`src/rtl/fifo_pkg.sv`:
```
// Shared types and helpers for the FIFO read-side arbiter: Gray/binary
// conversion, read FSM states and the number of read requesters.
package fifo_pkg;

  localparam int NUM_RD_REQ = 2;
  localparam int MAX_PTR_W  = 32;

  typedef enum logic [1:0] {
    RUN   = 2'd0,
    FLUSH = 2'd1,
    DONE  = 2'd2
  } rd_state_e;

  // Callers zero-extend narrower pointers; the conversions are width-safe.
  function automatic logic [MAX_PTR_W-1:0] bin2gray(input logic [MAX_PTR_W-1:0] b);
    return b ^ (b >> 1);
  endfunction

  function automatic logic [MAX_PTR_W-1:0] gray2bin(input logic [MAX_PTR_W-1:0] g);
    logic [MAX_PTR_W-1:0] b;
    b[MAX_PTR_W-1] = g[MAX_PTR_W-1];
    for (int i = MAX_PTR_W - 2; i >= 0; i--) begin
      b[i] = b[i+1] ^ g[i];
    end
    return b;
  endfunction

endpackage

```
`src/rtl/fifo_rr_arb.sv`:
```
// Two-way round-robin grant: with both requesters active, the one not
// granted most recently wins. Purely combinational.
module fifo_rr_arb
  import fifo_pkg::*;
(
  input  logic [NUM_RD_REQ-1:0] req,
  input  logic                  enable,
  input  logic                  last_gnt,
  output logic [NUM_RD_REQ-1:0] gnt
);

  // NOTE: every output of an always_comb gets a default first so no path
  // leaves it unassigned and infers a latch.
  always_comb begin
    gnt = '0;
    if (enable) begin
      if (req == 2'b11) begin
        gnt = last_gnt ? 2'b01 : 2'b10;
      end else begin
        gnt = req;
      end
    end
  end

endmodule

```
`src/rtl/fifo_rd_arb.sv`:
```
// Read-domain side of an async FIFO with a two-consumer round-robin arbiter
// and flush handling. Optional almost-empty flag: define FIFO_RD_AEMPTY_EN.
module fifo_rd_arb
  import fifo_pkg::*;
#(
  parameter int DEPTH     = 7,
  parameter int AE_THRESH = 2
) (
  input  logic                  clk_out,
  input  logic                  reset,
  input  logic [DEPTH:0]        w2rsync2_ptr,
  input  logic                  flush_out,
  input  logic [NUM_RD_REQ-1:0] req,
  output logic [NUM_RD_REQ-1:0] gnt,
  output logic                  rd_en,
  output logic [DEPTH-1:0]      rd_addr,
  output logic [DEPTH:0]        rd_ptr_gray,
  output logic                  empty,
  output logic                  almost_empty,
  output logic                  flush_done
);

  localparam int PW = DEPTH + 1;

  rd_state_e         state, state_next;
  logic [PW-1:0]     rbin, rbin_next, rgray_next, wbin;
  logic              last_gnt;
  logic              grant_en;

  assign grant_en = (state == RUN) && !flush_out && !empty;

  fifo_rr_arb u_rr_arb (
    .req      (req),
    .enable   (grant_en),
    .last_gnt (last_gnt),
    .gnt      (gnt)
  );

  assign rd_en      = |gnt;
  assign rd_addr    = rbin[DEPTH-1:0];
  assign rbin_next  = rbin + PW'(rd_en);
  assign rgray_next = PW'(bin2gray(MAX_PTR_W'(rbin_next)));
  assign wbin       = PW'(gray2bin(MAX_PTR_W'(w2rsync2_ptr)));
  assign flush_done = (state == DONE);

  always_comb begin
    state_next = state;
    unique case (state)
      RUN:     if (flush_out)  state_next = FLUSH;
      FLUSH:   if (!flush_out) state_next = DONE;
      DONE:    state_next = RUN;
      default: state_next = RUN;
    endcase
  end

  // NOTE: sequential state uses non-blocking assignments so every register
  // samples pre-edge values regardless of statement order.
  always_ff @(posedge clk_out or negedge reset) begin
    if (!reset) begin
      state <= RUN;
    end else begin
      state <= state_next;
    end
  end

  // last_gnt resets to 1 so requester 0 holds priority after reset.
  always_ff @(posedge clk_out or negedge reset) begin
    if (!reset) begin
      rbin        <= '0;
      rd_ptr_gray <= '0;
      empty       <= 1'b1;
      last_gnt    <= 1'b1;
    end else if (state == FLUSH) begin
      rbin        <= wbin;
      rd_ptr_gray <= w2rsync2_ptr;
      empty       <= 1'b1;
    end else begin
      rbin        <= rbin_next;
      rd_ptr_gray <= rgray_next;
      empty       <= (rgray_next == w2rsync2_ptr);
      if (rd_en) last_gnt <= gnt[1];
    end
  end

`ifdef FIFO_RD_AEMPTY_EN
  logic [PW-1:0] occupancy;

  // After a flush the read pointer equals the write pointer: occupancy 0.
  assign occupancy = (state == FLUSH) ? '0 : (wbin - rbin_next);

  always_ff @(posedge clk_out or negedge reset) begin
    if (!reset) begin
      almost_empty <= 1'b1;
    end else begin
      almost_empty <= (occupancy <= PW'(AE_THRESH));
    end
  end
`else
  assign almost_empty = 1'b0;
`endif

endmodule

```
`config.mk`:
```
export PLATFORM = asap7
export DESIGN_NAME = fifo_rd_arb
export DESIGN_NICKNAME = d
export VERILOG_FILES = /design/src/rtl/fifo_pkg.sv /design/src/rtl/fifo_rr_arb.sv /design/src/rtl/fifo_rd_arb.sv
export SDC_FILE = /design/constraint.sdc
export NUM_CORES = 1
export LEC_CHECK = 0
export BUFFER_PORTS_ARGS = -buffer_cell BUFx2_ASAP7_75t_R
export CAP_MARGIN = 5
export CELL_PAD_IN_SITES_DETAIL_PLACEMENT = 1
export CELL_PAD_IN_SITES_GLOBAL_PLACEMENT = 1
export CORE_ASPECT_RATIO = 0.75
export CORE_UTILIZATION = 47
export CORNER = WC
export CTS_CLUSTER_DIAMETER = 15
export DETAILED_ROUTE_END_ITERATION = 12
export PLACE_DENSITY = 0.95
export SLEW_MARGIN = 20
export SYNTH_ARGS = -nofsm -noshare
export SYNTH_HDL_FRONTEND = slang
export SYNTH_SLANG_ARGS = --single-unit
```
`constraint.sdc`:
```
# times in ps, capacitances in fF
create_clock -name clk_out -period 1000 [get_ports clk_out]
set_clock_uncertainty 5 [all_clocks]
set_input_delay 50 -clock clk_out [delete_from_list [all_inputs] [get_ports clk_out]]
set_output_delay 50 -clock clk_out [all_outputs]
set_load 2 [all_outputs]
```
==> metrics, run 1 <==
num rows=22; number of I/O pins=34; floorplan die width=a little over 10 um; starting density of the core=49.6%; first-pass GRT wire length=between 800 and 900 um; die outline area=84.9 um^2; multi-input combinational cell area=14.6 um^2; Vias=1881; hold_ws=2.95 ps; Total GRT Usage=7.73%; pin count of the biggest net entering global routing=21; pwr/cell area=2890 nW/um^2; Startpoint Class=register; setup TNS=0 ps; crit path max fanout=16; Hold Vio Cnt, Final=0; Clk Latency, worst-skew pair=~70 ps; Cells after DPL=~280; drt drc=0; Final setup viols=0; cts bufs inserted=3; Crit path arrival time=665 ps; DRT iter0 DRCs=22; post-CTS sizing=0; drt wl/cell=1.84 um; final net count=256; Worst EP required=roughly 1000 ps; Routed Antenna Nets=0; critical path start-end classification=reg2reg; Max-Cap Viols=0; Async SR Flop Fraction=100%; Core Util, Final=just under 60%; area fraction of the dominant cell type after synthesis=29.6%; 1st-pass router iterations=3; synth warn=1; Final Wtd Congestion=0.517; ANT cells=0; RSZ-0062 raised after global routing=no; Unique masters post-synth=29; Post-synth top cells=INVx1, DFFASRHQNx1, AND3x1, XNOR2x2, AO21x1; ys flop type=DFFASRHQNx1; root buffer cell=BUFx2; layout cell share with drive strength beyond 1=between 30% and 40%; I/O Buffers=32; worst vdd ir=0.000984 V; CP Capture Type=register; DR vias/cell=~6.6; dpl hpwl=402 um; Finished Layout Cells=~290; Tightest Pin Transition=243 ps; Leakage Power=between 200 and 300 nW; Final WS setup=~380 ps; final wirelength=527 um; FMAX=1600 MHz; TritonCTS clock tree=done; post-synthesis sequential area ratio=just under 30%; area of the mapped netlist=24.4 um^2; synthesis-to-layout area growth=16.5%; Die Height=about 8 um; Rel. slew slack=between 20 and 25%; status=completed; area leader, netlist=DFFASRHQNx1; GRT overflow=0; FF/Latch Area=7.20 um^2; Sink Count=19; via count of the first global-routing pass=1769; CORE AREA=49.1 um^2; synth top area cells=DFFASRHQNx1, XNOR2x2, AND3x1, AO21x1, INVx1; min cycle time layout=624 ps; clk buf depth=2; synthesized instance count=198; most common cell in the netlist=INVx1; synthesized flop and latch total=19; worst min path class=in2async; filler cell count=between 300 and 400; Max Slew Vio Count=0; Reg clk slew, reported paths=roughly 56 ps; period utilization=62.4%; Avg Cell Area, Syn=0.123 um^2; H-tree depth=1; DP Worst Slack=between 300 and 400 ps
==> final timing paths <==
path,slack (ps),endpoint,cells after the start,startpoint
setup / recovery,376,empty$_DFF_PN1_,8,state[1]$_DFFE_PN0P_
hold / removal,3,rbin[7]$_DFF_PN0_,2,reset
setup reg to reg,376,empty$_DFF_PN1_,8,state[1]$_DFFE_PN0P_
hold reg to reg,106,last_gnt$_DFFE_PN1P_,2,last_gnt$_DFFE_PN1P_
max in group asynchronous,910,last_gnt$_DFFE_PN1P_,2,reset
min in group clk_out,10,last_gnt$_DFFE_PN1P_,3,req[0]
==> per-layer routing <==
layer	global-route usage [%]	up-vias	wire length, um
M7	0	-	0
M4	2.20	19	46
M3	14.5	109	246
M6	0	0	0
M1	-	737	-
M5	2.18	0	19
M2	19.0	1016	214
==> placed cells by master, fill, tap and decap left out <==
cell         count
AOI21x1          1
XNOR2x2         16
AOI211x1         2
TIEHIx1         19
XOR2x2           5
NOR2x1           8
OA21x2           8
AO32x1           2
TIELOx1          1
BUFx6f           1
AND5x1           4
OAI22x1          1
INVx1           27
OR5x1            3
OR4x1            6
BUFx10           1
NAND2x1         12
AND2x2           7
BUFx2           38
BUFx3            1
AND4x1           2
DFFASRHQNx1     19
OR3x1            9
OAI21x1          3
NAND3x1          2
OA211x2          9
AND3x1          16
OR2x4            1
OR2x2            4
AO21x1          14
==> state kept, by name, indices dropped and copies added, names as in the netlist <==
register / cells
rbin: 8
rd_ptr_gray: 7
state: 2
empty: 1
last_gnt: 1
==> power by group <==
part | internal, W | switching [W] | total [W]
logic | 0.0000235 | 0.0000189 | 0.0000427
clock network | 0.00000570 | 0.00000602 | 0.0000117
registers | 0.0000216 | 0.00000592 | 0.0000276
total | 0.0000509 | 0.0000309 | 0.0000820
==> cell families after synthesis <==
group                     count (synthesis)  share of synthesized area [%]
and+or+nand+nor                          74                           28.6
buffers and inverters                    42                           10.1
AOI/OAI and AO/OA                        40                           17.6
xor gates and xnor gates                 21                           13.8
DFF                                      19                           29.6
other                                     2                          0.359
==> metrics by stage <==
step | power [W] | area (um^2)
after floorplan | 0.0000628 | 25.2
after global placement | 0.0000695 | 27.5
after detailed placement | 0.0000702 | 27.5
after CTS | 0.0000816 | 28.0
after global routing | 0.0000850 | 28.4
final | 0.0000820 | 28.4
==> layout make-up <==
cell class	count	area share [%]
multi-input combinational	135	51.5
sequential	19	25.4
timing repair buffer	37	9.81
tap	44	4.52
inverter	27	4.16
tie	20	3.08
clock buffer	4	1.49
==> timing repair <==
action / CTS / global route
setup buffers: 0 / 0
endpoints found under the hold margin: 17 / 2
setup endpoints to repair: 0 / 0
hold buffers: 1 / 2
==> worst max-delay path, stage by stage, from the launching register on <==
cell and delay [ps]:
DFFASRHQNx1 172, NAND2x1 43, OR5x1 117, BUFx6f 52, BUFx3 39, AOI211x1 24, AND5x1 63, AND4x1 46
AO32x1 36
No activity file was read; power rests on OpenSTA's default activity.
==> run 2, diff against run 1 <==
--- a/config.mk
+++ b/config.mk
@@ -5,16 +5,17 @@
 export SDC_FILE = /design/constraint.sdc
 export NUM_CORES = 1
 export LEC_CHECK = 0
+export ABC_AREA = 1
 export BUFFER_PORTS_ARGS = -buffer_cell BUFx2_ASAP7_75t_R
 export CAP_MARGIN = 5
 export CELL_PAD_IN_SITES_DETAIL_PLACEMENT = 1
 export CELL_PAD_IN_SITES_GLOBAL_PLACEMENT = 1
 export CORE_ASPECT_RATIO = 0.75
-export CORE_UTILIZATION = 47
+export CORE_UTILIZATION = 40
 export CORNER = WC
 export CTS_CLUSTER_DIAMETER = 15
 export DETAILED_ROUTE_END_ITERATION = 12
-export PLACE_DENSITY = 0.95
+export PLACE_DENSITY = 0.89
 export SLEW_MARGIN = 20
 export SYNTH_ARGS = -nofsm -noshare
 export SYNTH_HDL_FRONTEND = slang
==> constraint.sdc (replaced) <==
# times in ps, capacitances in fF
create_clock -name clk_out -period 530 [get_ports clk_out]
set_clock_uncertainty 5 [all_clocks]
set_input_delay 26.5 -clock clk_out [delete_from_list [all_inputs] [get_ports clk_out]]
set_output_delay 26.5 -clock clk_out [all_outputs]
set_load 2 [all_outputs]
==> metrics, run 2 <==
DRT iter0 DRCs=14 (was 22); Core Util, Final=52.5% (was 57.8%); main combinational cell family by area after synthesis=compound AO/OA/AOI/OAI gates (was simple AND/OR/NAND/NOR gates); Tightest Pin Transition=178 ps (was 243 ps); ys flop type=DFFASRHQNx1 (unchanged); worst min path class=in2reg (was in2async); Vias=1886 (was 1881); biggest regs=rbin: 8 flops, rd_ptr_gray: 7 flops, state: 2 flops (unchanged); number of I/O pins=34 (unchanged); crit path max fanout=7 (was 16); status=completed (unchanged); Max Slew Vio Count=0 (unchanged); RSZ-0062 raised after global routing=no (unchanged); Sink Count=19 (unchanged); Reg clk slew, reported paths=56 ps (about the same); Most flops, register=rbin (unchanged); Unique masters post-synth=27 (was 29); synthesized flop and latch total=19 (unchanged); TritonCTS clock tree=done (unchanged); drt wl/cell=1.68 um (was 1.84 um); cts bufs inserted=3 (unchanged); area leader, netlist=DFFASRHQNx1 (unchanged); most common cell in the netlist=INVx1 (unchanged); Leakage Power=268 nW (was 267 nW); Worst EP required=571 ps (was 1041 ps); sw power=0.0000738 W (was 0.0000309 W); max FFs per register=8 (unchanged); register share of total power=28.0% (was 33.7%); post-synthesis simple-gate area fraction=25.4% (was 28.6%); GRT overflow=0 (unchanged); dpl hpwl=431 um (was 402 um); Avg Cell Area, Syn=0.121 um^2 (was 0.123 um^2); drt drc=0 (unchanged); Hold Vio Cnt, Final=0 (unchanged); die outline area=96.5 um^2 (was 84.9 um^2); layout cell share with drive strength beyond 1=33.2% (was 37.6%); DP Worst Slack=35.4 ps (was 382 ps); synth warn=1 (unchanged); synthesis-to-layout area growth=24.9% (was 16.5%); Final Instance Area=30.5 um^2 (was 28.4 um^2); synthesized instance count=201 (was 198); post-CTS sizing=0 (unchanged); Hold Path Stages=3; FMAX=2020 MHz (was 1600 MHz); dpl cell area=29.0 um^2 (was 27.5 um^2); 1st-pass router iterations=4 (was 3); clk buf depth=2 (unchanged); Finished Layout Cells=319 (was 286); Clk Latency, worst-skew pair=71 ps (was 72 ps); period utilization=93.2% (was 62.4%); Hold Crit Start=w2rsync2_ptr[5]; DR vias/cell=5.91 (was 6.58); Rel. slew slack=44.3% (was 24.2%); H-tree depth=1 (unchanged); area of the mapped netlist=24.4 um^2 (about the same); filler cell count=452 (was 395); FF-to-FF Start=empty$_DFF_PN1_ (was state[1]$_DFFE_PN0P_); Sw Share=43.2% (was 37.6%); complex-gate fraction of the synthesized area=26.5% (was 17.6%); most frequent cells in the layout=BUFx2, INVx1, NAND2x1 (was BUFx2, INVx1, DFFASRHQNx1, TIEHIx1); final net count=285 (was 256); xor/xnor share of the synthesized area=7.89% (was 13.8%); setup TNS=0 ps (unchanged); Crit path arrival time=536 ps (was 665 ps); starting density of the core=42.0% (was 49.6%); Die Height=8.76 um (was 8.24 um); Final WS setup=35.8 ps (was 376 ps); clock network power share=13.0% (was 14.3%); min cycle time layout=494 ps (was 624 ps); root buffer cell=BUFx2 (unchanged); Cells after DPL=301 (was 277); post-synthesis sequential area ratio=29.5% (was 29.6%); via count of the first global-routing pass=1865 (was 1769); Async SR Flop Fraction=100% (unchanged); combinational power share=59.1% (was 52.0%); final wirelength=537 um (was 527 um); num rows=24 (was 22); adder-cell share of the synthesized area=0% (unchanged); CORE AREA=58.1 um^2 (was 49.1 um^2); Routed Antenna Nets=0 (unchanged); Final Wtd Congestion=0.525 (was 0.517); floorplan die width=11.0 um (was 10.3 um); worst vdd ir=0.00133 V (was 0.000984 V); pin count of the biggest net entering global routing=18 (was 21); Reg2Reg Setup Slack=36 ps (was 376 ps); pwr/cell area=5600 nW/um^2 (was 2890 nW/um^2); WHS Endpoint=rd_ptr_gray[5]$_DFF_PN0_; Internal=0.0000967 W (was 0.0000509 W); Total GRT Usage=7.16% (was 7.73%); Startpoint Class=register (unchanged); ANT cells=0 (unchanged); most common cell after layout, fill and taps aside=BUFx2 (unchanged); Post-synth top cells=INVx1, NAND2x1, DFFASRHQNx1, NOR2x1, OAI21x1 (was INVx1, DFFASRHQNx1, AND3x1, XNOR2x2, AO21x1); area fraction of the dominant cell type after synthesis=29.5% (was 29.6%); Final setup viols=0 (unchanged); synth top area cells=DFFASRHQNx1, OAI21x1, AOI21x1, NAND2x1, XOR2x2 (was DFFASRHQNx1, XNOR2x2, AND3x1, AO21x1, INVx1); I/O Buffers=32 (unchanged); critical path start-end classification=reg2reg (unchanged); first-pass GRT wire length=892 um (was 837 um); CP Capture Type=register (unchanged); Max-Cap Viols=0 (unchanged); r2r endpoint=empty$_DFF_PN1_ (unchanged); R2R cell count=12 (was 8)
run 2: final cells by class:
class | count | area, um^2 | share of cell area, %
Tap cell | 48 | 1.40 | 4.59
Inverter | 38 | 1.75 | 5.74
Tie cell | 20 | 0.875 | 2.87
Sequential cell | 19 | 7.20 | 23.6
Multi-Input combinational cell | 132 | 14.6 | 47.9
Timing Repair Buffer | 58 | 4.23 | 13.9
Clock buffer | 4 | 0.423 | 1.39
run 2: worst max-delay path: stages, from the launching register on:
cell         delay, ps
DFFASRHQNx1        119
INVx3               24
NOR2x2              20
NAND2x2             20
AOI211x1            47
BUFx2               66
AOI21x1             32
NAND2x1             29
AOI21x1             26
NOR2x1              21
AOI21x1             24
NAND2x1             18
OAI21x1             18
run 2: kinds of logic after synthesis:
logic type / Yosys count
and+or+nand+nor: 63
AOI/OAI and AO/OA: 57
buffers and inverters: 48
DFF: 19
xor gates and xnor gates: 12
other: 2
run 2: per-stage QoR:
step / total power [W] / hold WS (ps)
after floorplan: 0.000128 / -21.3
after global placement: 0.000147 / 52.8
after detailed placement: 0.000149 / 52.5
after CTS: 0.000172 / 2.47
after global routing: 0.000178 / 2.85
final: 0.000171 / 4.21
run 2: what timing repair did:
item / in CTS / in global routing
setup buffers: 0 / 0
hold buffers: 13 / 1
hold endpoints to repair: 29 / 1
run 2: per-layer routing:
layer,global-route usage [%],routed length (um),vias up
M1,-,-,752
M2,17.3,232,1044
M3,13.7,249,73
M4,2.45,45,17
M5,1.27,9,0
M6,0,0,0
M7,0,0,-
run 2: worst max path at each step:
stage / to / start
floorplan: empty$_DFF_PN1_ / state[1]$_DFFE_PN0P_
global placement: empty$_DFF_PN1_ / empty$_DFF_PN1_
detailed placement: empty$_DFF_PN1_ / empty$_DFF_PN1_
CTS: empty$_DFF_PN1_ / empty$_DFF_PN1_
global route: empty$_DFF_PN1_ / empty$_DFF_PN1_
finish: empty$_DFF_PN1_ / empty$_DFF_PN1_
run 2: power by group through the flow:
stage / Sequential (W) / Combinational (W) / Clock [W]
6_report: 0.0000477 / 0.000101 / 0.0000222
2_1_floorplan: 0.0000458 / 0.0000820 / 0
4_1_cts: 0.0000478 / 0.000102 / 0.0000225
3_3_place_gp: 0.0000485 / 0.0000986 / 0
3_5_place_dp: 0.0000487 / 0.000100 / 0
5_1_grt: 0.0000482 / 0.000106 / 0.0000232
==> run 3, diff against run 2 <==
==> constraint.sdc (replaced) <==
# times in ps, capacitances in fF
create_clock -name clk_out -period 530 [get_ports clk_out]
set_clock_uncertainty 5 [all_clocks]
set_input_delay 132.5 -clock clk_out [delete_from_list [all_inputs] [get_ports clk_out]]
set_output_delay 132.5 -clock clk_out [all_outputs]
set_load 2 [all_outputs]
==> metrics, run 3 (synthesized netlist as in run 2, its figures left out) <==
status=completed (unchanged); H-tree depth=1 (unchanged); TritonCTS clock tree=done (unchanged); Vias=1887 (was 1886); Max Slew Vio Count=0 (unchanged); Crit path arrival time=538 ps (was 536 ps); Tightest Pin Transition=178 ps (about the same); DP Worst Slack=0.285 ps (was 35.4 ps); CP Capture Type=register (unchanged); Reg2Reg Setup Slack=33 ps (was 36 ps); worst vdd ir=0.00114 V (was 0.00133 V); hold_ws=66.2 ps (was 4.21 ps); 1st-pass router iterations=3 (was 4); starting density of the core=42.0% (unchanged); Final Wtd Congestion=0.527 (was 0.525); max FFs per register=8 (unchanged); Setup Fix Bufs, Post-CTS=0 (unchanged); CP max stage cell=DFFASRHQNx1 (unchanged); FF-to-FF Start=rbin[1]$_DFF_PN0_ (was empty$_DFF_PN1_); final net count=278 (was 285); pwr/cell area=5630 nW/um^2 (was 5600 nW/um^2); DR vias/cell=6.05 (was 5.91); crit path max fanout=4 (was 7); via count of the first global-routing pass=1816 (was 1865); Sink Count=19 (unchanged); r2r endpoint=empty$_DFF_PN1_ (unchanged); number of I/O pins=34 (unchanged); Hold Vio Cnt, Final=0 (unchanged); CP peak stage delay=124 ps (was 119 ps); Routed Antenna Nets=0 (unchanged); die outline area=96.5 um^2 (unchanged); Total GRT Usage=6.63% (was 7.16%); setup TNS=0 ps (unchanged); I/O Buffers=32 (unchanged); final wirelength=504 um (was 537 um); ANT cells=0 (unchanged); Startpoint Class=register (unchanged); min cycle time layout=497 ps (was 494 ps); CORE AREA=58.1 um^2 (unchanged); clk buf depth=2 (unchanged); num rows=24 (unchanged); cts bufs inserted=3 (unchanged); layout cell share with drive strength beyond 1=31.4% (was 33.2%); post-CTS sizing=0 (unchanged); period utilization=93.8% (was 93.2%); Rel. slew slack=44.4% (was 44.3%); root buffer cell=BUFx2 (unchanged); DRT iter0 DRCs=17 (was 14); FMAX=2010 MHz (was 2020 MHz); drt drc=0 (unchanged); Reg clk slew, reported paths=54 ps (was 56 ps); Final setup viols=0 (unchanged); Final WS setup=32.7 ps (was 35.8 ps); Worst EP required=571 ps (about the same); dpl hpwl=412 um (was 431 um); Most flops, register=rbin (unchanged); worst path cell trace=NOR2x1, AND3x1, INVx1, NOR3x1, BUFx2, OAI21x1, AOI21x1, NOR2x1, AOI21x1, NAND2x1, OAI21x1 (was INVx3, NOR2x2, NAND2x2, AOI211x1, BUFx2, AOI21x1, NAND2x1, AOI21x1, NOR2x1, AOI21x1, NAND2x1, OAI21x1); Clk Latency, worst-skew pair=70 ps (was 71 ps); floorplan die width=11.0 um (unchanged); synthesis-to-layout area growth=23.0% (was 24.9%); RSZ-0062 raised after global routing=no (unchanged); critical path start-end classification=reg2reg (unchanged); biggest regs=rbin: 8 flops, rd_ptr_gray: 7 flops, state: 2 flops (unchanged); R2R cell count=11 (was 12); Max-Cap Viols=0 (unchanged); most frequent cells in the layout=BUFx2, INVx1, NAND2x1 (unchanged); Leakage Power=267 nW (was 268 nW); first-pass GRT wire length=828 um (was 892 um); pin count of the biggest net entering global routing=20 (was 18); # hold bufs at CTS=0 (was 13); most common cell after layout, fill and taps aside=BUFx2 (unchanged); Die Height=8.76 um (unchanged); drt wl/cell=1.62 um (was 1.68 um); worst min path class=in2async (was in2reg); GRT overflow=0 (unchanged)
run 3: how the worst max path moves through the flow:
stage	to	startpoint	slack, ps	cells past startpoint
after floorplan	empty$_DFF_PN1_	req[0]	25	10
after global placement	empty$_DFF_PN1_	req[0]	4	12
after detailed placement	rbin[1]$_DFF_PN0_	w2rsync2_ptr[6]	0.3	9
after CTS	rd_en	state[0]$_DFFE_PN0P_	4	6
after global routing	empty$_DFF_PN1_	rbin[1]$_DFF_PN0_	10	11
final	empty$_DFF_PN1_	rbin[1]$_DFF_PN0_	33	11
run 3: per-layer routing:
| layer | share of wire (%) | wire length, um | up-vias | GRT usage [%] |
|---|---|---|---|---|
| M7 | 0 | 0 | - | 0 |
| M6 | 0 | 0 | 0 | 0 |
| M5 | 2.8 | 14 | 0 | 1.49 |
| M4 | 10 | 52 | 18 | 2.74 |
| M3 | 45 | 225 | 100 | 11.9 |
| M2 | 42 | 210 | 1031 | 16.2 |
| M1 | - | - | 738 | - |
run 3: power breakdown:
part | total (W) | leakage (nW) | internal [W] | switching (W)
combinational | 0.0000976 | 214 | 0.0000441 | 0.0000533
clock | 0.0000218 | 7.07 | 0.0000108 | 0.0000110
sequential | 0.0000494 | 45.8 | 0.0000410 | 0.00000833
run 3: stage by stage:
step / util [%] / std cells / power, W / instance area, um^2
6_report: 51.6 / 312 / 0.000169 / 30.0
5_1_grt: 51.6 / 312 / 0.000176 / 30.0
4_1_cts: 51.1 / 308 / 0.000169 / 29.7
3_5_place_dp: 50.4 / 304 / 0.000147 / 29.3
3_3_place_gp: 50.4 / 304 / 0.000146 / 29.3
2_1_floorplan: - / 219 / 0.000128 / 25.2
run 3: worst max-delay path, delay by kind of cell, from the launching register on:
family | cells | cell delay [ps]
buffers and inverters | 2 | 68
AND/OR/NAND/NOR | 5 | 186
flip-flops | 1 | 124
AO/OA/AOI/OAI | 4 | 86
run 3: final cells by class:
| class | count | area (um^2) |
|---|---|---|
| sequential | 19 | 7.20 |
| multi-input combinational | 132 | 14.6 |
| tap | 48 | 1.40 |
| inverter | 38 | 1.75 |
| fill | 438 | 28.1 |
| timing repair buffer | 51 | 3.75 |
| clock buffer | 4 | 0.423 |
| tie | 20 | 0.875 |
